==> src/rtl/gen_sched_pkg.sv <==
// Shared types and defaults for the burst scheduler and its counters.
package gen_sched_pkg;

    localparam int unsigned CW_DEFAULT = 16;

    typedef enum logic [1:0] {
        IDLE,
        BURST,
        GAP,
        DONE
    } sched_state_t;

endpackage

==> src/rtl/sched_cnt.sv <==
// Span counter with synchronous clear and enable; tc flags the last count of a
// programmed span of `match` cycles.
module sched_cnt
    import gen_sched_pkg::*;
#(
    parameter int unsigned CW = CW_DEFAULT
) (
    input  logic          clk,
    input  logic          rst,
    input  logic          clr,
    input  logic          en,
    input  logic [CW-1:0] match,
    output logic          tc
);

    logic [CW-1:0] count;

    // Clear has priority so a terminal cycle restarts the span in one step.
    always_ff @(posedge clk) begin
        if (rst || clr) begin
            count <= '0;
        end else if (en) begin
            count <= count + CW'(1);
        end
    end

    // Terminal match: the current count is the last one of the span.
    always_comb begin
        tc = (count == match - CW'(1));
    end

endmodule

==> src/rtl/gen_burst_scheduler.sv <==
// Burst scheduler: turns a start command plus burst configuration into the
// data generator's gen strobe, with inter-burst gaps and FIFO back-pressure.
module gen_burst_scheduler
    import gen_sched_pkg::*;
#(
    parameter int unsigned CW = CW_DEFAULT
) (
    input  logic          clk,
    input  logic          rst,
    input  logic          start,
    input  logic          stop,
    input  logic [CW-1:0] cfg_burst_len,
    input  logic [CW-1:0] cfg_gap,
    input  logic [CW-1:0] cfg_num_bursts,
    input  logic          fifo_afull,
    output logic          gen,
    output logic          busy,
    output logic          done,
    output logic [CW-1:0] burst_cnt
);

    sched_state_t  state;
    logic [CW-1:0] len_q;
    logic [CW-1:0] gap_q;
    logic [CW-1:0] num_q;
    logic [CW-1:0] burst_next;
    logic          beat_tc;
    logic          gap_tc;
    logic          last_beat;
    logic          beat_clr;
    logic          gap_en;
    logic          gap_clr;

    // Strobe and counter controls; counters are held at zero outside their state.
    always_comb begin
        gen        = (state == BURST) && !fifo_afull && !stop;
        last_beat  = gen && beat_tc;
        beat_clr   = (state != BURST) || last_beat;
        gap_en     = (state == GAP);
        gap_clr    = (state != GAP) || gap_tc;
        burst_next = burst_cnt + CW'(1);
    end

    sched_cnt #(.CW(CW)) u_beat_cnt (
        .clk   (clk),
        .rst   (rst),
        .clr   (beat_clr),
        .en    (gen),
        .match (len_q),
        .tc    (beat_tc)
    );

    sched_cnt #(.CW(CW)) u_gap_cnt (
        .clk   (clk),
        .rst   (rst),
        .clr   (gap_clr),
        .en    (gap_en),
        .match (gap_q),
        .tc    (gap_tc)
    );

    // Run sequencing, config latches, burst count and registered status outputs.
    always_ff @(posedge clk) begin
        if (rst) begin
            state     <= IDLE;
            len_q     <= '0;
            gap_q     <= '0;
            num_q     <= '0;
            burst_cnt <= '0;
            busy      <= 1'b0;
            done      <= 1'b0;
        end else begin
            done <= 1'b0;
            case (state)
                IDLE: begin
                    if (start && !stop && (cfg_burst_len != '0)) begin
                        len_q     <= cfg_burst_len;
                        gap_q     <= cfg_gap;
                        num_q     <= cfg_num_bursts;
                        burst_cnt <= '0;
                        busy      <= 1'b1;
                        state     <= BURST;
                    end
                end
                BURST: begin
                    if (stop) begin
                        busy  <= 1'b0;
                        state <= IDLE;
                    end else if (last_beat) begin
                        burst_cnt <= burst_next;
                        if ((num_q != '0) && (burst_next == num_q)) begin
                            busy  <= 1'b0;
                            done  <= 1'b1;
                            state <= DONE;
                        end else if (gap_q != '0) begin
                            state <= GAP;
                        end
                    end
                end
                GAP: begin
                    if (stop) begin
                        busy  <= 1'b0;
                        state <= IDLE;
                    end else if (gap_tc) begin
                        state <= BURST;
                    end
                end
                default: begin
                    state <= IDLE;
                end
            endcase
        end
    end

endmodule

==> config.mk <==
export PLATFORM = ihp-sg13g2
export DESIGN_NAME = gen_burst_scheduler
export DESIGN_NICKNAME = d
export VERILOG_FILES = /design/src/rtl/gen_sched_pkg.sv /design/src/rtl/sched_cnt.sv /design/src/rtl/gen_burst_scheduler.sv
export SDC_FILE = /design/constraint.sdc
export NUM_CORES = 1
export LEC_CHECK = 0
export ABC_CLOCK_PERIOD_IN_PS = 2200
export BUFFER_PORTS_ARGS = -buffer_cell sg13g2_buf_2
export CAP_MARGIN = 5
export CORE_UTILIZATION = 35
export CTS_CLUSTER_SIZE = 6
export DETAILED_ROUTE_END_ITERATION = 10
export PLACE_DENSITY = 0.56
export SLEW_MARGIN = 25
export SYNTH_ARGS = -nofsm -noshare
export SYNTH_HDL_FRONTEND = slang
export SYNTH_HIERARCHICAL = 1
export SYNTH_SLANG_ARGS = --single-unit
==> constraint.sdc <==
create_clock -name clk -period 2.2 [get_ports clk]
set_input_delay 0.33 -clock clk [delete_from_list [all_inputs] [get_ports clk]]
set_output_delay 0.33 -clock clk [all_outputs]
set_load 0.02 [all_outputs]
==> ihp-sg13g2_excerpts/config.mk <==
# Some lines of ihp-sg13g2/config.mk
# The design's config.mk overrides what is set with ?=.
export DONT_USE_CELLS += \
sg13g2_lgcp_1 \
sg13g2_sighold \
sg13g2_slgcp_1 \
sg13g2_dfrbp_2
export IO_PLACER_V ?= Metal2
export IO_PLACER_H ?= Metal3
export MIN_ROUTING_LAYER    ?= Metal2
export MAX_ROUTING_LAYER    ?= Metal5
==> ihp-sg13g2_excerpts/tech.lef <==
# Some lines of ihp-sg13g2/lef/sg13g2_tech.lef
LAYER Metal2
  TYPE ROUTING ;
  DIRECTION VERTICAL ;
  PITCH 0.48 ;
  WIDTH 0.20 ;
END Metal2
LAYER Metal3
  TYPE ROUTING ;
  DIRECTION HORIZONTAL ;
  PITCH 0.42 ;
  WIDTH 0.20 ;
END Metal3
LAYER Metal4
  TYPE ROUTING ;
  DIRECTION VERTICAL ;
  PITCH 0.48 ;
  WIDTH 0.20 ;
END Metal4
LAYER Metal5
  TYPE ROUTING ;
  DIRECTION HORIZONTAL ;
  PITCH 0.42 ;
  WIDTH 0.20 ;
END Metal5
# Some lines of ihp-sg13g2/lef/sg13g2_stdcell.lef
SITE CoreSite
  CLASS CORE ;
  SIZE 0.48 BY 3.78 ;
END CoreSite
==> ihp-sg13g2_excerpts/setRC.tcl <==
# Some lines of ihp-sg13g2/setRC.tcl
# Resistance in kohm and capacitance in pF, per um of wire. Final timing uses extracted values instead.
set_layer_rc -layer Metal2 -resistance 2.53519E-03 -capacitance 1.69121E-04
set_layer_rc -layer Metal3 -resistance 1.54329E-03 -capacitance 1.82832E-04
set_layer_rc -layer Metal4 -resistance 6.31424E-04 -capacitance 1.66454E-04
set_layer_rc -layer Metal5 -resistance 6.84051E-04 -capacitance 8.57431E-05
set_wire_rc -signal -resistance 2.07259E-03 -capacitance 1.73072E-04
set_wire_rc -clock -resistance 2.48603E-03 -capacitance 1.44812E-04
==> ihp-sg13g2_excerpts/cells.lib <==
/* Parts of the Liberty data used for synthesis and timing (excerpt, values as in the source). It
   holds, for a selection of cell families, the type with the most total area after synthesis of run
   1. It also covers part of the worst setup path after synthesis of run 1. Some of that path's arcs
   have their delay table, with only the index points near the path's slews and loads. Of an arc's
   conditions, only those that set its delay on the path are kept. Further tables are examples, with
   their first few index points only. Other cells, attributes and tables are omitted. */
/* ihp-sg13g2/lib/sg13g2_stdcell_typ_1p20V_25C.lib */
library (sg13g2_stdcell_typ_1p20V_25C) {
  delay_model : table_lookup;
  capacitive_load_unit (1,pf);
  leakage_power_unit : "1pW";
  time_unit : "1ns";
  voltage_unit : "1V";
  nom_temperature : 25;
  nom_voltage : 1.2;
  operating_conditions (sg13g2_stdcell_typ_1p20V_25C) {
    process : 1;
    temperature : 25;
    voltage : 1.2;
  }
  power_lut_template (POWER_7x7ds1) {
    variable_1 : input_transition_time;
    variable_2 : total_output_net_capacitance;
  }
  lu_table_template (TIMING_DELAY_7x7ds1) {
    variable_1 : input_net_transition;
    variable_2 : total_output_net_capacitance;
  }
  power_lut_template (passive_POWER_7x1ds1) {
    variable_1 : input_transition_time;
  }
  cell (sg13g2_a21oi_1) {
    area : 9.072;
    cell_leakage_power : 114.477;
    pin (Y) {
      direction : "output";
      function : "!((A1*A2)+B1)";
      max_capacitance : 0.3;
    }
    pin (A1) {
      direction : "input";
      capacitance : 0.00301392;
      rise_capacitance : 0.00298592;
      fall_capacitance : 0.00304192;
    }
    pin (A2) {
      direction : "input";
      capacitance : 0.00304949;
      rise_capacitance : 0.00309582;
      fall_capacitance : 0.00300316;
    }
    pin (B1) {
      direction : "input";
      capacitance : 0.00287829;
      rise_capacitance : 0.0029488;
      fall_capacitance : 0.00280779;
    }
  }
  cell (sg13g2_a221oi_1) {
    area : 14.5152;
    pin (Y) {
      direction : "output";
      function : "!((A1*A2)+(B1*B2)+C1)";
      max_capacitance : 0.3;
      timing () {
        related_pin : "B2";
        timing_sense : negative_unate;
        timing_type : combinational;
        when : "(A1 * !A2 * B1 * !C1)";
        cell_rise (TIMING_DELAY_7x7ds1) {
          index_1 ("0.0186, 0.0966");
          index_2 ("0.001, 0.0234");
          values ( \
            "0.107336, 0.3069", \
            "0.136267, 0.33759" \
          );
        }
      }
    }
    pin (A1) {
      direction : "input";
      capacitance : 0.00296655;
      rise_capacitance : 0.00294125;
      fall_capacitance : 0.00299185;
    }
    pin (A2) {
      direction : "input";
      capacitance : 0.00300247;
      rise_capacitance : 0.00305076;
      fall_capacitance : 0.00295419;
    }
    pin (B1) {
      direction : "input";
      capacitance : 0.00292453;
      rise_capacitance : 0.00291621;
      fall_capacitance : 0.00293285;
    }
    pin (B2) {
      direction : "input";
      capacitance : 0.00302059;
      rise_capacitance : 0.00308525;
      fall_capacitance : 0.00295594;
    }
    pin (C1) {
      direction : "input";
      capacitance : 0.0028559;
      rise_capacitance : 0.00293337;
      fall_capacitance : 0.00277843;
    }
  }
  cell (sg13g2_buf_1) {
    area : 7.2576;
    pin (X) {
      direction : "output";
      function : "A";
      max_capacitance : 0.3;
      timing () {
        related_pin : "A";
        timing_sense : positive_unate;
        timing_type : combinational;
        cell_fall (TIMING_DELAY_7x7ds1) {
          index_1 ("0.174, 0.3294");
          index_2 ("0.0234, 0.039, 0.0648");
          values ( \
            "0.163464, 0.198522, 0.256115", \
            "0.194589, 0.229552, 0.287209" \
          );
        }
      }
    }
    pin (A) {
      direction : "input";
      capacitance : 0.00226339;
      rise_capacitance : 0.00229273;
      fall_capacitance : 0.00223405;
    }
  }
  cell (sg13g2_dfrbpq_1) {
    area : 48.9888;
    cell_leakage_power : 510.516;
    pin (Q) {
      direction : "output";
      function : "IQ";
      max_capacitance : 0.3;
      timing () {
        related_pin : "CLK";
        timing_sense : non_unate;
        timing_type : rising_edge;
        cell_fall (TIMING_DELAY_7x7ds1) {
          index_1 ("0.0186, 0.0966");
          index_2 ("0.001, 0.0234");
          values ( \
            "0.154285, 0.209118", \
            "0.191894, 0.246853" \
          );
        }
      }
    }
    pin (CLK) {
      direction : "input";
      capacitance : 0.00276968;
      rise_capacitance : 0.00296935;
      fall_capacitance : 0.00253673;
      internal_power () {
        rise_power (passive_POWER_7x1ds1) {
          index_1 ("0.0186, 0.0966, 0.174");
          values ( \
            "0.0110468, 0.0106605, 0.0106869" \
          );
        }
      }
    }
    pin (D) {
      direction : "input";
      capacitance : 0.00141962;
      rise_capacitance : 0.00140953;
      fall_capacitance : 0.00142972;
    }
    pin (RESET_B) {
      direction : "input";
      capacitance : 0.00508666;
      rise_capacitance : 0.00509659;
      fall_capacitance : 0.00507838;
    }
    ff (IQ,IQN) {
      clear : "RESET_B'";
      clocked_on : "CLK";
      next_state : "D";
    }
  }
  cell (sg13g2_nand2_1) {
    area : 7.2576;
    cell_leakage_power : 81.2456;
    pin (Y) {
      direction : "output";
      function : "!(A*B)";
      max_capacitance : 0.3;
      internal_power () {
        related_pin : "B";
        rise_power (POWER_7x7ds1) {
          index_1 ("0.0186, 0.0966");
          index_2 ("0.001, 0.0234, 0.039");
          values ( \
            "0.00191815, 0.00206323, 0.00203896", \
            "0.00176814, 0.00192937, 0.00193448" \
          );
        }
      }
    }
    pin (A) {
      direction : "input";
      capacitance : 0.00288593;
      rise_capacitance : 0.00292764;
      fall_capacitance : 0.00284422;
    }
    pin (B) {
      direction : "input";
      capacitance : 0.00297812;
      rise_capacitance : 0.00309603;
      fall_capacitance : 0.0028602;
    }
  }
  cell (sg13g2_nand3b_1) {
    area : 12.7008;
    pin (Y) {
      direction : "output";
      function : "!(!A_N*B*C)";
      max_capacitance : 0.3;
      timing () {
        related_pin : "B";
        timing_sense : negative_unate;
        timing_type : combinational;
        cell_fall (TIMING_DELAY_7x7ds1) {
          index_1 ("0.174, 0.3294, 0.6408");
          index_2 ("0.001, 0.0234, 0.039");
          values ( \
            "0.0980159, 0.25704, 0.352557", \
            "0.121287, 0.31072, 0.413477", \
            "0.153734, 0.397579, 0.516569" \
          );
        }
      }
    }
    pin (A_N) {
      direction : "input";
      capacitance : 0.00222256;
      rise_capacitance : 0.00225252;
      fall_capacitance : 0.00219259;
    }
    pin (B) {
      direction : "input";
      capacitance : 0.00297309;
      rise_capacitance : 0.00307879;
      fall_capacitance : 0.00286738;
    }
    pin (C) {
      direction : "input";
      capacitance : 0.00298984;
      rise_capacitance : 0.00311115;
      fall_capacitance : 0.00286853;
    }
  }
  cell (sg13g2_nor4_2) {
    area : 21.7728;
    pin (Y) {
      direction : "output";
      function : "!(A+B+C+D)";
      max_capacitance : 0.6;
      timing () {
        related_pin : "C";
        timing_sense : negative_unate;
        timing_type : combinational;
        cell_rise (TIMING_DELAY_7x7ds1) {
          index_1 ("0.0186, 0.0966");
          index_2 ("0.001, 0.0468");
          values ( \
            "0.0914896, 0.366506", \
            "0.115165, 0.392629" \
          );
        }
      }
    }
    pin (A) {
      direction : "input";
      capacitance : 0.00575888;
      rise_capacitance : 0.00569235;
      fall_capacitance : 0.0058254;
    }
    pin (B) {
      direction : "input";
      capacitance : 0.00571716;
      rise_capacitance : 0.00569981;
      fall_capacitance : 0.0057345;
    }
    pin (C) {
      direction : "input";
      capacitance : 0.00567206;
      rise_capacitance : 0.00570015;
      fall_capacitance : 0.00564397;
    }
    pin (D) {
      direction : "input";
      capacitance : 0.00553397;
      rise_capacitance : 0.00571868;
      fall_capacitance : 0.00534926;
    }
  }
  cell (sg13g2_or2_1) {
    area : 9.072;
    pin (X) {
      direction : "output";
      function : "(A+B)";
      max_capacitance : 0.3;
      timing () {
        related_pin : "B";
        timing_sense : positive_unate;
        timing_type : combinational;
        cell_rise (TIMING_DELAY_7x7ds1) {
          index_1 ("0.0186, 0.0966, 0.174");
          index_2 ("0.001, 0.0234");
          values ( \
            "0.0521907, 0.117816", \
            "0.0863646, 0.152687", \
            "0.107793, 0.174958" \
          );
        }
      }
    }
    pin (A) {
      direction : "input";
      capacitance : 0.00246875;
      rise_capacitance : 0.0024593;
      fall_capacitance : 0.00247819;
    }
    pin (B) {
      direction : "input";
      capacitance : 0.00229712;
      rise_capacitance : 0.00234896;
      fall_capacitance : 0.00224527;
    }
  }
  cell (sg13g2_xor2_1) {
    area : 14.5152;
    cell_leakage_power : 184.817;
    pin (X) {
      direction : "output";
      function : "(A^B)";
      max_capacitance : 0.3;
      timing () {
        related_pin : "B";
        timing_sense : non_unate;
        timing_type : combinational;
        cell_rise (TIMING_DELAY_7x7ds1) {
          index_1 ("0.0966, 0.174");
          index_2 ("0.001, 0.0234");
          values ( \
            "0.0767082, 0.215298", \
            "0.0917659, 0.242442" \
          );
        }
      }
    }
    pin (A) {
      direction : "input";
      capacitance : 0.00574527;
      rise_capacitance : 0.00581365;
      fall_capacitance : 0.00567688;
    }
    pin (B) {
      direction : "input";
      capacitance : 0.00513561;
      rise_capacitance : 0.00521677;
      fall_capacitance : 0.00505445;
    }
  }
}
=== After elaboration in Yosys (flattened, before gate mapping) ===
Index checks and enable logic that the tools add are counted.

* Bits in registers: 100
* Input bits: 53
* Output and inout bits: 19
* RAM bits: 0
* Memories: 0
* Bits in latches: 0
* Bits in read-only memories: 0

* $mul: 0
* Magnitude comparators: 0
* Reduce and logical (&&, ||, !) cells: 23
* Divide/modulo/power cells: 0
* Shifts and indexed selects: 0
* Muxes and demuxes: 19
* Add/sub/neg operators: 5
* Bitwise gates (word level): 2
* Equality and inequality tests: 15

{| class="wikitable"
|+ Operators with widths
! operator !! count
|-
| adder 16 x 1 -> 16 bit, second input constant || 3
|-
| equality test 16 bit || 3
|-
| 2-to-1 mux 16 bit || 3
|-
| nonzero test 16 bit || 3
|-
| one-hot mux 16 bit (2 select lines) || 1
|-
| subtractor 16 x 1 -> 16 bit, second input constant || 2
|-
| 2-to-1 mux 2 bit || 7
|-
| inequality test 2 bit, second input constant || 5
|-
| AND reduction 4 bit || 2
|-
| logical AND 1 bit || 6
|-
| 2-to-1 mux 1 bit || 6
|-
| inequality test 3 bit, second input constant || 2
|-
| one-hot mux 2 bit (3 select lines) || 1
|-
| AND reduction 5 bit || 1
|-
| logical OR 1 bit || 4
|-
| inequality test 4 x 2 -> 1 bit, second input constant || 1
|-
| OR reduction 4 bit || 1
|-
| inequality test 3 x 2 -> 1 bit, second input constant || 1
|-
| one-hot mux 1 bit (3 select lines) || 1
|-
| nonzero test 3 bit || 1
|-
| equality test 2 x 1 -> 1 bit, second input constant || 1
|-
| equality test 2 bit, second input constant || 1
|-
| zero test 1 bit || 2
|-
| zero test 2 bit || 1
|-
| other kinds (4) || 5
|}

=== Logic depth before layout (Yosys ltp) ===
Gate-level depths: netlist of run 1.

* Depth after elaboration: 7
* Mapped depth: 14
* Depth with buffers taken out: 11

=== Hierarchy ===
The synthesis of run 1 kept the hierarchy.

{| class="wikitable"
|+ Modules (own cells, without submodules)
! module !! cells each !! instances !! area each (um^2) !! seq. area each (um^2)
|-
| gen_burst_scheduler || 442 || 1 || 6731.2 || 3331.2
|-
| sched_cnt || 136 || 2 || 2144.5 || 783.8
|}

=== Least setup slack after synthesis of run 1 ===
No wires, ideal clock.

* Path type: register -> register
* From: register len_q[0]
* To: register u_beat_cnt.count[10]
* Library setup time: 0.124 ns
* Stages on the path, launching flop included: 15
* Period minus slack after synthesis: 2.206 ns
* Setup slack: -0.006 ns
* Arrival time: 2.082 ns
* Cell sequence: dfrbpq_1 -> or4_1 -> buf_4 -> nor4_2 -> nand3b_1 -> xor2_1 -> nand3b_1 -> a221oi_1 -> nand2_1 -> buf_1 -> nand2_1 -> or2_1 -> buf_1 -> buf_1 -> nor2_1

* Cells in the longest elaborated chain, start to end: 5

{| class="wikitable"
|+ Ends and longest elaborated chain
! item !! line !! source
|-
| start: declaration || gen_burst_scheduler.sv:23 || <nowiki>logic [CW-1:0] len_q;</nowiki>
|-
| start signal: assignment || gen_burst_scheduler.sv:77 || <nowiki>len_q <= cfg_burst_len;</nowiki>
|-
| subtractor 16 x 1 -> 16 bit || sched_cnt.sv:29 || <nowiki>tc = (count == match - CW'(1));</nowiki>
|-
| equality test 16 bit || sched_cnt.sv:29 ||
|-
| net beat_tc || gen_burst_scheduler.sv:27 || <nowiki>logic beat_tc;</nowiki>
|-
| logical AND 1 bit || gen_burst_scheduler.sv:37 || <nowiki>last_beat = gen && beat_tc;</nowiki>
|-
| logical OR 1 bit || gen_burst_scheduler.sv:38 || <nowiki>beat_clr = (state != BURST) || last_beat;</nowiki>
|-
| net beat_clr || gen_burst_scheduler.sv:30 || <nowiki>logic beat_clr;</nowiki>
|-
| logical OR 1 bit || sched_cnt.sv:20 || <nowiki>if (rst || clr) begin</nowiki>
|-
| end signal: assignment || sched_cnt.sv:23 || <nowiki>count <= count + CW'(1);</nowiki>
|-
| end: declaration || sched_cnt.sv:16 || <nowiki>logic [CW-1:0] count;</nowiki>
|}

The timed path passes the listed nets, and every way through them passes these cells.
A chain may end at the register's enable or synchronous reset.

=== Worst setup path in the final report of run 1 ===
* From: register gap_q[0]
* To: register u_gap_cnt.count[2]

* Cells in the longest elaborated chain, start to end: 4

{| class="wikitable"
|+ Ends and longest elaborated chain
! item !! line !! source
|-
| start: declaration || gen_burst_scheduler.sv:24 || <nowiki>logic [CW-1:0] gap_q;</nowiki>
|-
| start signal: assignment || gen_burst_scheduler.sv:78 || <nowiki>gap_q <= cfg_gap;</nowiki>
|-
| subtractor 16 x 1 -> 16 bit || sched_cnt.sv:29 ||
|-
| equality test 16 bit || sched_cnt.sv:29 ||
|-
| net gap_tc || gen_burst_scheduler.sv:28 || <nowiki>logic gap_tc;</nowiki>
|-
| logical OR 1 bit || gen_burst_scheduler.sv:40 || <nowiki>gap_clr = (state != GAP) || gap_tc;</nowiki>
|-
| net gap_clr || gen_burst_scheduler.sv:32 || <nowiki>logic gap_clr;</nowiki>
|-
| logical OR 1 bit || sched_cnt.sv:20 ||
|-
| end signal: assignment || sched_cnt.sv:23 ||
|-
| end: declaration || sched_cnt.sv:16 ||
|}

The timed path passes the listed nets, and every way through them passes these cells.

=== Cells and area after synthesis of run 1, for the excerpt's cell types ===
{| class="wikitable"
|+ Cells by type
! cell !! count !! area of all instances (um^2)
|-
| dfrbpq_1 || 100 || 4898.9
|-
| nand2_1 || 119 || 863.7
|-
| a21oi_1 || 76 || 689.5
|-
| xor2_1 || 42 || 609.6
|-
| buf_1 || 28 || 203.2
|-
| nand3b_1 || 15 || 190.5
|-
| nor4_2 || 4 || 87.1
|-
| a221oi_1 || 3 || 43.5
|-
| or2_1 || 3 || 27.2
|-
| other types (28) || 324 || 3407.0
|-
| total || 714 || 11020.2
|}

=== Worst setup path after synthesis of run 1, arc by arc ===
No wires, ideal clock.

* Path type: register -> register
* Launch clock arrival: 0.0000 ns

{| class="wikitable"
|+ Arc by arc
! cell !! timing arc !! edge in and out !! input transition (ns) !! load capacitance (pF) !! cell delay (ns) !! arrival at the output (ns)
|-
| dfrbpq_1 || CLK -> Q || rise -> fall || 0.0000 || 0.0166 || 0.1834 || 0.1834
|-
| or4_1 || A -> X || fall -> fall || 0.0592 || 0.0036 || 0.2098 || 0.3932
|-
| buf_4 || A -> X || fall -> fall || 0.0439 || 0.0218 || 0.0890 || 0.4823
|-
| nor4_2 || C -> Y || fall -> rise || 0.0323 || 0.0224 || 0.2240 || 0.7063
|-
| nand3b_1 || B -> Y || rise -> fall || 0.2461 || 0.0133 || 0.2037 || 0.9100
|-
| xor2_1 || B -> X || fall -> rise || 0.1580 || 0.0031 || 0.1026 || 1.0127
|-
| nand3b_1 || C -> Y || rise -> fall || 0.0591 || 0.0030 || 0.0854 || 1.0980
|-
| a221oi_1 || B2 -> Y || fall -> rise || 0.0638 || 0.0055 || 0.1641 || 1.2622
|-
| nand2_1 || A -> Y || rise -> fall || 0.1390 || 0.0226 || 0.1806 || 1.4428
|-
| buf_1 || A -> X || fall -> fall || 0.2057 || 0.0295 || 0.1835 || 1.6263
|-
| nand2_1 || B -> Y || fall -> rise || 0.1000 || 0.0024 || 0.0578 || 1.6841
|-
| or2_1 || B -> X || rise -> rise || 0.0398 || 0.0023 || 0.0653 || 1.7494
|-
| buf_1 || A -> X || rise -> rise || 0.0209 || 0.0204 || 0.1074 || 1.8568
|-
| buf_1 || A -> X || rise -> rise || 0.0916 || 0.0301 || 0.1659 || 2.0227
|-
| nor2_1 || A -> Y || rise -> fall || 0.1310 || 0.0014 || 0.0597 || 2.0824
|}

* Arrival time: 2.0824 ns
* Data required time: 2.0762 ns
* Setup slack: -0.0061 ns

==> results of run 1 <==
[layer usage]
layer	up-vias	share of wire (%)	wire length, um	track usage, %
Metal5	-	0	0	0
Metal4	0	1.3	286	0
Metal3	50	46	10100	11.0
Metal2	2283	52	11400	15.8
Metal1	2905	-	-	-
[worst min path at each step]
stage,end,slack (ns),startpoint
floorplan,len_q[15],0.29,len_q[15]
global placement,len_q[15],0.30,len_q[15]
detailed placement,len_q[15],0.30,len_q[15]
CTS,num_q[4],0.17,cfg_num_bursts[4]
global route,num_q[11],0.17,cfg_num_bursts[11]
finish,num_q[5],0.20,cfg_num_bursts[5]
[cell type report]
type	instances	area (um2)	area share, %
Sequential cell	100	4900	36.4
Timing Repair Buffer	136	1220	9.08
Clock buffer	17	749	5.56
Tie cell	100	726	5.39
Inverter	15	81.6	0.606
Multi-Input combinational cell	561	5730	42.5
Clock inverter	12	65.3	0.485
[power breakdown]
group,switching [uW],internal [uW]
combinational,174,156
clock,567,1110
sequential,33.3,2510
[metrics by stage]
step                area, um2  util (%)  hold WS (ns)  setup WS, ns
floorplan               11700         -         0.286        0.0363
global placement        12600      41.0         0.305        0.0943
detailed placement      12600      41.0         0.304        0.0592
CTS                     13400      43.6         0.168        0.0522
global route            13500      43.7         0.167        0.0141
finish                  13500      43.7         0.200         0.165
[timing repair]
item                                    in CTS  in global routing
resized for setup                            0                  3
hold buffers                                 0                  0
hold endpoints to repair                     0                  0
setup buffers                                0                  3
endpoints found under the setup margin       0                 28
[cells in the final DEF (no fill, tap or decap), drive strengths merged]
| cell type | Yosys | layout |
|---|---|---|
| nand2 | 119 | 119 |
| nor3 | 23 | 23 |
| and2 | 7 | 7 |
| or3 | 5 | 5 |
| or2 | 3 | 3 |
| a221oi | 3 | 3 |
| o21ai | 33 | 33 |
| inv | 15 | 27 |
| dfrbpq | 100 | 100 |
| nand4 | 20 | 20 |
| nand2b | 11 | 11 |
| xnor2 | 34 | 34 |
| and3 | 7 | 7 |
| nor4 | 22 | 22 |
| buf | 33 | 153 |
| a21oi | 76 | 76 |
| a22oi | 12 | 12 |
| tiehi | 3 | 100 |
| a21o | 7 | 7 |
| and4 | 8 | 8 |
| nor2 | 59 | 59 |
| mux2 | 14 | 14 |
| xor2 | 42 | 42 |
| nand3b | 15 | 15 |
| or4 | 6 | 6 |
| nand3 | 18 | 18 |
| nor2b | 17 | 17 |
[worst register-to-register path: cells and delay by family (launching register included)]
kind                   cells  stage delay [ns]
and+or+nand+nor            7             1.03
buffers and inverters      2             0.34
AOI/OAI and AO/OA          2             0.31
DFF                        1             0.24
[registers in the layout, indices dropped and copies added, names as in the netlist]
signal and cells:
len_q 16, u_beat_cnt/count 16, u_gap_cnt/count 16, num_q 16
state 2, burst_cnt 16, done 1, busy 1
gap_q 16
[cell families after synthesis]
group           synth area share (%)
compound gates                  11.4
other cells                    0.198
buf+inv                         3.54
simple gates                    28.1
mux                             2.37
flops                           44.5
xor+xnor                        10.0
==> results by group, run 1 <==
Run status
  • Status: complete, but fails checks
  • Failing checks: fanout limit

Synth
  • Yosys top cell area share: 44.5%
  • Yosys top cell by area: dfrbpq_1
  • Synth Warn #: 5
  • Cells after synthesis: 714
  • Synth Register Bits: 100
  • Most frequent cell after synthesis: nand2_1
  • Sequential element share of the synthesized area: 44.5%
  • Synthesized cell area: 0.0110 mm2
  • Syn_area_per_cell: 15.4 um2
  • Synth cell types: 37
  • Top post-synthesis cells by area: dfrbpq_1 44%, nand2_1 7.8%, a21oi_1 6.3%
  • Post-synth top cells: 119 x nand2_1, 100 x dfrbpq_1, 76 x a21oi_1
  • Top FF cell, synth: dfrbpq_1

Route
  • WL/cell: 23.2 um
  • Post-Route WL: 21.8 mm
  • DRC Markers: 0
  • Pre-antenna DRT Iters: 4
  • First DRT Iteration DRCs: 237
  • Antenna Nets Post-Route: 0
  • Vias per std cell: 5.57
  • Vias: 5,238

Worst setup path
  • Critical path arrival: 2.21 ns
  • Worst path depth: 11
  • Reg2reg start: gap_q[0]
  • Worst-path maximum fanout: 7
  • Crit path required time: 2.38 ns
  • Slowest CP cell: or4_1
  • Reg2reg path depth: 11
  • Crit-path leading delay family: simple AND/OR/NAND/NOR gates
  • Crit start category: flop
  • Peak per-stage delay on the critical path: 0.29 ns
  • Crit-path most repeated cell: buf_1
  • Setup CP Type: flop to flop
  • Crit-path cells: or4_1 > nor4_2 > buf_1 > nand3_1 > o21ai_1 > nand4_1 > a221oi_1 > nand2b_1 > or2_1 > buf_1 > nor2_1
  • CP startpoint: gap_q[0]
  • FF-to-FF setup slack: 0.17 ns
  • End of the critical path: u_gap_cnt/count[2]
  • Worst R2R End: u_gap_cnt/count[2]
  • WP buf/inv: 2
  • Crit end category: flop

Global routing
  • Number of global-route vias before repair: 5,461
  • Grt ovf: 0
  • Total GRT Usage: 6.59%
  • Global-route wire length before repair: 34.4 mm
  • Pin count of the biggest net entering global routing: 17
  • Initial antenna violation count: 0

STA
  • Clock skew: 0.00441 ns
  • Final period utilization: 92.5%
  • Slew Limit Fails: 0
  • Number of max-fanout violations in the final report: 1
  • Fin Setup TNS: 0 ns
  • Relative slew margins: 86.0%
  • Final setup fails: 0
  • Worst slew pin tran: 0.351 ns
  • Max Fclk: 0.491 GHz
  • Tmin final: 2.03 ns
  • RSZ-0062 raised after global routing: false
  • Final Hold Viols: 0

Clock network
  • CTS tree: built
  • Worst skew pair latency: 0.30 ns
  • Clock Sinks: 100
  • Clock root buffer: buf_8
  • TritonCTS Buffers: 17
  • Reg clk slew, reported paths: 0.03 ns
  • H-tree depth: 4
  • Clock buffer depth: 2

Pwr
  • Leak Pwr: 1.13 uW
  • Total design power: 4550 uW
  • Max VDD drop: 0.0111 V
  • Power Density: 338 mW/mm2

Final layout
  • Share of layout cells above drive strength 1: 12.9%
  • Fin nets: 984
  • Syn-to-layout area delta: 22.2%
  • Non-filler cells, final: 941
  • # diodes: 0
  • Fill cell count: 1,952

Worst hold path
  • Hold depth: 3
  • Hold Path Class: primary input to flop

Placed design
  • Port-buffer cells: 71
  • RePlAce Congestion: 0.505
  • Final HPWL DP: 17.2 mm
  • Placed instance count: 909

Floorplanning
  • Die span in x: 212 um
  • Cell Rows: 46
  • Die Area: 0.0451 mm2
  • Chip Height: 212 um
  • Initial Util: 35.8%
  • Core Area: 0.0308 mm2
  • I/O Pins: 72
  • Tapcell count: 0

Run
  • Max-cap viol count: 0
Note: power is estimated with default switching activity, not from simulation.
==> run 2: changes to the inputs <==
- ABC_AREA: default -> 1
==> run 2 against run 1 <==
The run still ends with fanout limit unresolved. Setup slack got worse by 0.045 ns. Register-to-register slack got worse by 0.04 ns. Final cell count increased by 15%. Critical path depth increased by 12. Global-route usage decreased by 0.28 points. Via count increased by 4.9%. Critical path type unchanged. Critical endpoint is now state[0].
==> results by group, run 2 <==
Worst setup path
  • FF-to-FF setup slack: 0.12 ns (-0.04 ns)
  • Slowest CP cell: dfrbpq_2
  • Crit-path most repeated cell: nand2_1
  • Worst R2R End: state[0]
  • Crit start category: flop
  • Reg2reg start: len_q[1]
  • Crit-path leading delay family: simple AND/OR/NAND/NOR gates
  • Crit end category: flop
  • Critical path arrival: 2.27 ns (+0.06 ns)
  • Worst path depth: 23 (+12)
  • Crit-path cells: nor2_2 > buf_2 > nand3_1 > buf_1 > nand2_1 > nand2_1 > xnor2_1 > nand2_1 > nor2_1 > nand2_1 > nor2_1 > nand2_1 > nor2b_1 > nand2_1 > nor2b_2 > nand3_1 > nor2_1 > nand2_2 > a22oi_1 > nand2_1 > inv_2 > nand3_1 > nor2b_2
  • Peak per-stage delay on the critical path: 0.18 ns (-0.11 ns)
  • Reg2reg path depth: 23 (+12)
  • Setup CP Type: flop to flop
  • Worst-path maximum fanout: 4 (-3)
  • Crit path required time: 2.39 ns (about the same)
  • WP buf/inv: 3 (+1)

Synth
  • Synthesized cell area: 0.0109 mm2 (-0.66%)
  • Top post-synthesis cells by area: dfrbpq_1 45%, nand2_1 9.8%, inv_1 6.9%
  • Top FF cell, synth: dfrbpq_1
  • Synth Register Bits: 100 (unchanged)
  • Sequential element share of the synthesized area: 44.7% (+0.30 points)
  • Synth cell types: 25 (-32%)
  • Yosys top cell area share: 44.7% (+0.30 points)
  • Most frequent cell after synthesis: nand2_1
  • Yosys top cell by area: dfrbpq_1
  • Post-synth top cells: 148 x nand2_1, 139 x inv_1, 100 x dfrbpq_1
  • Syn_area_per_cell: 13.2 um2 (-14%)
  • Cells after synthesis: 827 (+16%)
  • Synth Warn #: 5 (unchanged)

Final layout
  • Fill cell count: 1,937 (-0.77%)
  • Fin nets: 1,121 (+14%)
  • Area of the multi-input gates: 0.00513 mm2 (-10%)
  • Syn-to-layout area delta: 24.6%
  • Share of layout cells above drive strength 1: 13.7% (+0.87 points)
  • Most common cell after layout, fill and taps aside: inv_1
  • Reg area: 0.00491 mm2 (+0.15%)
  • Commonest cells after routing, fill and taps aside: 147 x inv_1, 143 x nand2_1, 100 x tiehi
  • # diodes: 0 (unchanged)
  • Design area: 0.0136 mm2 (+1.3%)

Clock network
  • Worst skew pair latency: 0.31 ns (about the same)
  • CTS tree: built
  • Reg clk slew, reported paths: 0.03 ns (about the same)
  • Clock Sinks: 100 (unchanged)
  • Clock buffer depth: 2 (unchanged)
  • H-tree depth: 4 (unchanged)
  • Clock root buffer: buf_8
  • Hold Buf Count CTS: 0 (unchanged)
  • TritonCTS Buffers: 17 (unchanged)

Placed design
  • Final HPWL DP: 16.6 mm (-3.1%)
  • DP Worst Slack: -0.0399 ns (-0.0991 ns)
  • Port-buffer cells: 71 (unchanged)
  • Post-DP Area: 0.0125 mm2 (-0.78%)
  • RePlAce Congestion: 0.553 (+9.5%)

Floorplanning
  • I/O Pins: 72 (unchanged)
  • Tapcell count: 0 (unchanged)
  • Die Area: 0.0449 mm2 (-0.55%)
  • Chip Height: 212 um (-0.28%)
  • Die span in x: 212 um (-0.28%)
  • Cell Rows: 46 (unchanged)
  • Initial Util: 35.7% (-0.042 points)
  • Core Area: 0.0306 mm2 (-0.54%)

Route
  • First DRT Iteration DRCs: 223 (-5.9%)
  • Wl on Metal2: 11.2 mm (-1.6%)
  • Metal3 wire length: 9.34 mm (-7.3%)
  • Vias: 5,494 (+4.9%)
  • Pre-antenna DRT Iters: 4 (unchanged)
  • Metal4 wire length: 79 um (-72%)
  • Antenna Nets Post-Route: 0 (unchanged)
  • DRC Markers: 0 (unchanged)
  • WL/cell: 19.2 um (-17%)
  • Post-Route WL: 20.7 mm (-5.2%)
  • Vias per std cell: 5.10 (-8.4%)

STA
  • Final Hold Viols: 0 (unchanged)
  • Relative slew margins: 86.8% (+0.84 points)
  • Max Fclk: 0.481 GHz (-2.1%)
  • Final setup fails: 0 (unchanged)
  • RSZ-0062 raised after global routing: true
  • Final period utilization: 94.5% (+2.0 points)
  • Slew Limit Fails: 0 (unchanged)
  • Clock skew: 0.00906 ns (+0.00465 ns)
  • Fin Setup TNS: 0 ns (unchanged)
  • Tmin final: 2.08 ns (+0.0447 ns)
  • Final worst setup slack: 0.121 ns (-0.0447 ns)
  • Worst slew pin tran: 0.330 ns (-0.0210 ns)
  • Number of max-fanout violations in the final report: 1 (unchanged)

Global routing
  • Grt ovf: 0 (unchanged)
  • Number of global-route vias before repair: 5,573 (+2.1%)
  • Global-route wire length before repair: 33.0 mm (-4.0%)
  • Total GRT Usage: 6.31% (-0.28 points)
  • Initial antenna violation count: 0 (unchanged)
  • Pin count of the biggest net entering global routing: 17 (unchanged)

Pwr
  • Leak Pwr: 1.11 uW (-1.6%)
  • Max VDD drop: 0.0116 V (+3.8%)
  • Power Density: 426 mW/mm2 (+26%)

Worst hold path
  • Hold Path Origin: cfg_num_bursts[2]
  • Hold Path Class: primary input to flop
  • Hold EP: num_q[2]
  • Hold depth: 3 (unchanged)

Run status
  • Status: complete, but fails checks
  • Failing checks: fanout limit

Run
  • Max-cap viol count: 0 (unchanged)
run 2: worst max path at each step:
stage	from	endpoint	slack [ns]
after floorplan	len_q[1]	burst_cnt[9]	0.09
after CTS	len_q[0]	burst_cnt[1]	0.01
final	len_q[1]	state[0]	0.12
after global placement	burst_cnt[1]	state[0]	-0.03
after global routing	burst_cnt[1]	state[0]	-0.12
after detailed placement	burst_cnt[1]	state[0]	-0.04
run 2: where the power goes:
part / total (uW) / switching, uW / internal, uW
clock network: 1670 / 559 / 1110
logic: 1320 / 743 / 579
registers: 2820 / 98.3 / 2720
total: 5810 / 1400 / 4400
run 2: layer usage:
layer	share of wire (%)	vias to the layer above	global-route usage, %
Metal3	45	27	10.5
Metal4	0.38	0	0
Metal2	54	2337	15.2
Metal5	0	-	0
Metal1	-	3130	-
run 2: what timing repair did:
item | CTS | global route
endpoints found under the setup margin | 1 | 52
setup buffers | 1 | 25
gates resized for setup | 0 | 33
pin swaps | 1 | 20
run 2: worst min-delay path, stage by stage:
cell     delay, ns
buf_2         0.06
inv_1         0.03
a21oi_1       0.05
run 2: per-stage QoR:
| step | hold slack [ns] | power (uW) | util, % | instances |
|---|---|---|---|---|
| floorplan | 0.279 | 3720 | - | 924 |
| global placement | 0.306 | 4050 | 40.9 | 1023 |
| detailed placement | 0.306 | 4050 | 40.9 | 1023 |
| CTS | 0.174 | 5740 | 43.6 | 1053 |
| global route | 0.161 | 6110 | 44.5 | 1078 |
| finish | 0.188 | 5810 | 44.5 | 1078 |
run 2: layout make-up:
class                   count  share of cell area, %
clock buffers              17                   5.49
clock inverters            12                  0.479
inverters                 139                   5.60
multi-input cells         563                   37.6
flip-flops and latches    100                   36.0
tie cells                 100                   5.32
repair buffers            147                   9.50
run 2: kinds of logic after synthesis:
group                  count (synthesis)  synth area share [%]
AO/OA/AOI/OAI                        129                  10.9
XOR/XNOR                              42                  5.57
other                                  3                 0.199
flip-flops                           100                  44.7
AND/OR/NAND/NOR                      392                  30.0
buffers and inverters                161                  8.52
==> run 3: changes to the inputs <==
- CORE_MARGIN: default -> 20
- REMOVE_ABC_BUFFERS: default -> 1
- SYNTH_HIERARCHICAL: 1 -> default
==> run 3 against run 2 <==
Largest power group unchanged. Critical endpoint unchanged. Sequential power grew 7.4%. Largest cell class unchanged. Synthesized cell count decreased by 3.1%. Clock power hardly changed. Clock skew shrank 0.0045 ns. The run still ends with fanout limit unresolved. Final cell count down 2.5%. Via count shrank 3.0%. Core utilization up 0.29 points. Die area grew 5.5%.
==> results by group, run 3 <==
Clock network
  • CTS tree: built
  • Worst skew pair latency: 0.30 ns (about the same)
  • TritonCTS Buffers: 17 (unchanged)
  • Reg clk slew, reported paths: 0.03 ns (about the same)
  • Clock Sinks: 100 (unchanged)
  • Clock buffer depth: 2 (unchanged)
  • Clock root buffer: buf_8
  • Hold Buf Count CTS: 0 (unchanged)
  • H-tree depth: 4 (unchanged)

Worst setup path
  • WP buf/inv: 1 (-2)
  • Crit-path most repeated cell: nand3_1
  • Crit-path leading delay family: simple AND/OR/NAND/NOR gates
  • Crit end category: flop
  • Worst-path maximum fanout: 5 (+1)
  • Crit start category: flop
  • Peak per-stage delay on the critical path: 0.20 ns (+0.02 ns)
  • Crit-path cells: nand2_2 > nor3_2 > nand3_1 > nor3_2 > nand3_1 > buf_4 > nor3_2 > nand4_1 > nand2_1 > nand3_1 > nand2_1 > nand3_1 > nand3b_1 > nand2_2 > nand2_1 > nor2b_2
  • Critical path arrival: 2.32 ns (+0.05 ns)
  • Setup CP Type: flop to flop
  • Crit path required time: 2.38 ns (about the same)
  • Slowest CP cell: nand4_1

Final layout
  • Fill cell count: 1,974 (+1.9%)
  • # diodes: 0 (unchanged)
  • Most common cell after layout, fill and taps aside: nand2_1
  • Reg area: 0.00490 mm2 (about the same)
  • Share of layout cells above drive strength 1: 18.0% (+4.3 points)
  • Design area: 0.0138 mm2 (+1.2%)
  • Area of the multi-input gates: 0.00539 mm2 (+4.9%)
  • Non-filler cells, final: 1,051 (-2.5%)
  • Fin nets: 1,094 (-2.4%)
  • Commonest cells after routing, fill and taps aside: 137 x nand2_1, 106 x inv_1, 100 x tiehi
  • Syn-to-layout area delta: 25.0%

STA
  • Tmin final: 2.13 ns (+0.0551 ns)
  • Clock skew: 0.00461 ns (-0.00445 ns)
  • Number of max-fanout violations in the final report: 1 (unchanged)
  • Slew Limit Fails: 0 (unchanged)
  • RSZ-0062 raised after global routing: true
  • Worst slew pin tran: 0.363 ns (+0.0330 ns)
  • Final setup fails: 0 (unchanged)
  • Final period utilization: 97.0% (+2.5 points)
  • Max Fclk: 0.469 GHz (-2.6%)
  • Relative slew margins: 85.5% (-1.3 points)
  • Final Hold Viols: 0 (unchanged)

Route
  • Pre-antenna DRT Iters: 6 (+2)
  • DRC Markers: 0 (unchanged)
  • Vias: 5,329 (-3.0%)
  • Vias per std cell: 5.07 (-0.51%)
  • Post-Route WL: 20.8 mm (+0.61%)
  • WL/cell: 19.8 um (+3.2%)
  • First DRT Iteration DRCs: 173 (-22%)
  • Antenna Nets Post-Route: 0 (unchanged)

Floorplanning
  • Cell Rows: 46 (unchanged)
  • I/O Pins: 72 (unchanged)
  • Tapcell count: 0 (unchanged)
  • Core Area: 0.0308 mm2 (+0.54%)
  • Die Area: 0.0473 mm2 (+5.5%)
  • Die span in x: 218 um (+2.7%)
  • Chip Height: 218 um (+2.7%)
  • Initial Util: 35.8% (+0.10 points)

Synth
  • Synth Register Bits: 100 (unchanged)
  • Most frequent cell after synthesis: nand2_1
  • Synth cell types: 28 (+12%)
  • Yosys top cell by area: dfrbpq_1
  • Syn_area_per_cell: 13.8 um2 (+4.1%)
  • Yosys top cell area share: 44.4% (-0.37 points)
  • Post-synth top cells: 145 x nand2_1, 100 x dfrbpq_1, 100 x inv_1
  • Sequential element share of the synthesized area: 44.4% (-0.37 points)
  • Synth Warn #: 1 (-4)
  • Top post-synthesis cells by area: dfrbpq_1 44%, nand2_1 9.5%, a21oi_1 6.4%
  • Cells after synthesis: 801 (-3.1%)
  • Top FF cell, synth: dfrbpq_1
  • Synthesized cell area: 0.0110 mm2 (+0.83%)

Placed design
  • Final HPWL DP: 16.4 mm (-1.6%)
  • Port-buffer cells: 71 (unchanged)
  • Placed instance count: 994 (-2.8%)
  • Post-DP Area: 0.0125 mm2 (+0.10%)
  • RePlAce Congestion: 0.485 (-12%)

Global routing
  • Global-route wire length before repair: 32.9 mm (-0.39%)
  • Grt ovf: 0 (unchanged)
  • Number of global-route vias before repair: 5,426 (-2.6%)
  • Pin count of the biggest net entering global routing: 17 (unchanged)
  • Initial antenna violation count: 0 (unchanged)
  • Total GRT Usage: 5.91% (-0.40 points)

Run status
  • Status: complete, but fails checks
  • Failing checks: fanout limit

Run
  • Max-cap viol count: 0 (unchanged)

Pwr
  • Power Density: 489 mW/mm2 (+15%)
  • Max VDD drop: 0.0108 V (-6.7%)
  • Leak Pwr: 1.11 uW (-0.22%)

Worst hold path
  • Hold Path Class: primary input to flop
## run 3: cell count changes after synthesis, sizes merged, moves of 6 or more
cell	delta
a21oi	+20
and2	-6
nor3	+16
buf	+7
a22oi	-14
inv	-36
## run 3: power by group
| part | internal, uW | switching (uW) | total [uW] |
|---|---|---|---|
| clock network | 1110 | 564 | 1670 |
| logic | 861 | 1190 | 2050 |
| registers | 2860 | 166 | 3030 |
| total | 4830 | 1920 | 6750 |
## run 3: stage by stage
stage | util, % | setup TNS, ns | worst slack, ns | power, uW | hold slack [ns]
2_1_floorplan | - | -49.78 | -0.995 | 4320 | 0.275
3_3_place_gp | 40.7 | 0 | 0.0381 | 4860 | 0.304
3_5_place_dp | 40.7 | 0 | 0.00497 | 4870 | 0.307
4_1_cts | 43.4 | 0 | 0.0225 | 6580 | 0.199
5_1_grt | 44.8 | -1.03 | -0.0871 | 7140 | 0.210
6_report | 44.8 | 0 | 0.0656 | 6750 | 0.221
## run 3: timing repair
item | in CTS | in global routing
resized for setup | 0 | 45
setup buffers | 1 | 27
hold endpoints to repair | 0 | 0
pin swaps | 0 | 20
setup endpoints to repair | 1 | 36
## run 3: final timing paths
kind | from | endpoint | slack [ns] | cells after the start
setup / recovery | burst_cnt[0] | state[0] | 0.07 | 16
hold / removal | stop | done | 0.22 | 2
setup reg to reg | burst_cnt[0] | state[0] | 0.07 | 16
hold reg to reg | len_q[0] | len_q[0] | 0.31 | 2
## run 3: routing by layer
layer / up-vias / wire length (um) / track usage [%]
Metal1: 3077 / - / -
Metal3: 51 / 8650 / 9.26
Metal5: - / 0 / 0
Metal2: 2201 / 11900 / 15.0
Metal4: 0 / 262 / 0
## run 3: logic make-up after synthesis
family / count (synthesis) / synth area share [%]
flops: 100 / 44.4
buf+inv: 132 / 7.69
other cells: 1 / 0.0657
simple gates: 388 / 30.9
xor+xnor: 44 / 5.79
compound gates: 136 / 11.2
## run 3: layout make-up
class                   count  share of cell area, %
clock inverters            12                  0.473
tie cells                 100                   5.26
inverters                 103                   4.26
multi-input cells         568                   39.0
flip-flops and latches    100                   35.5
clock buffers              17                   5.43
repair buffers            151                   10.1
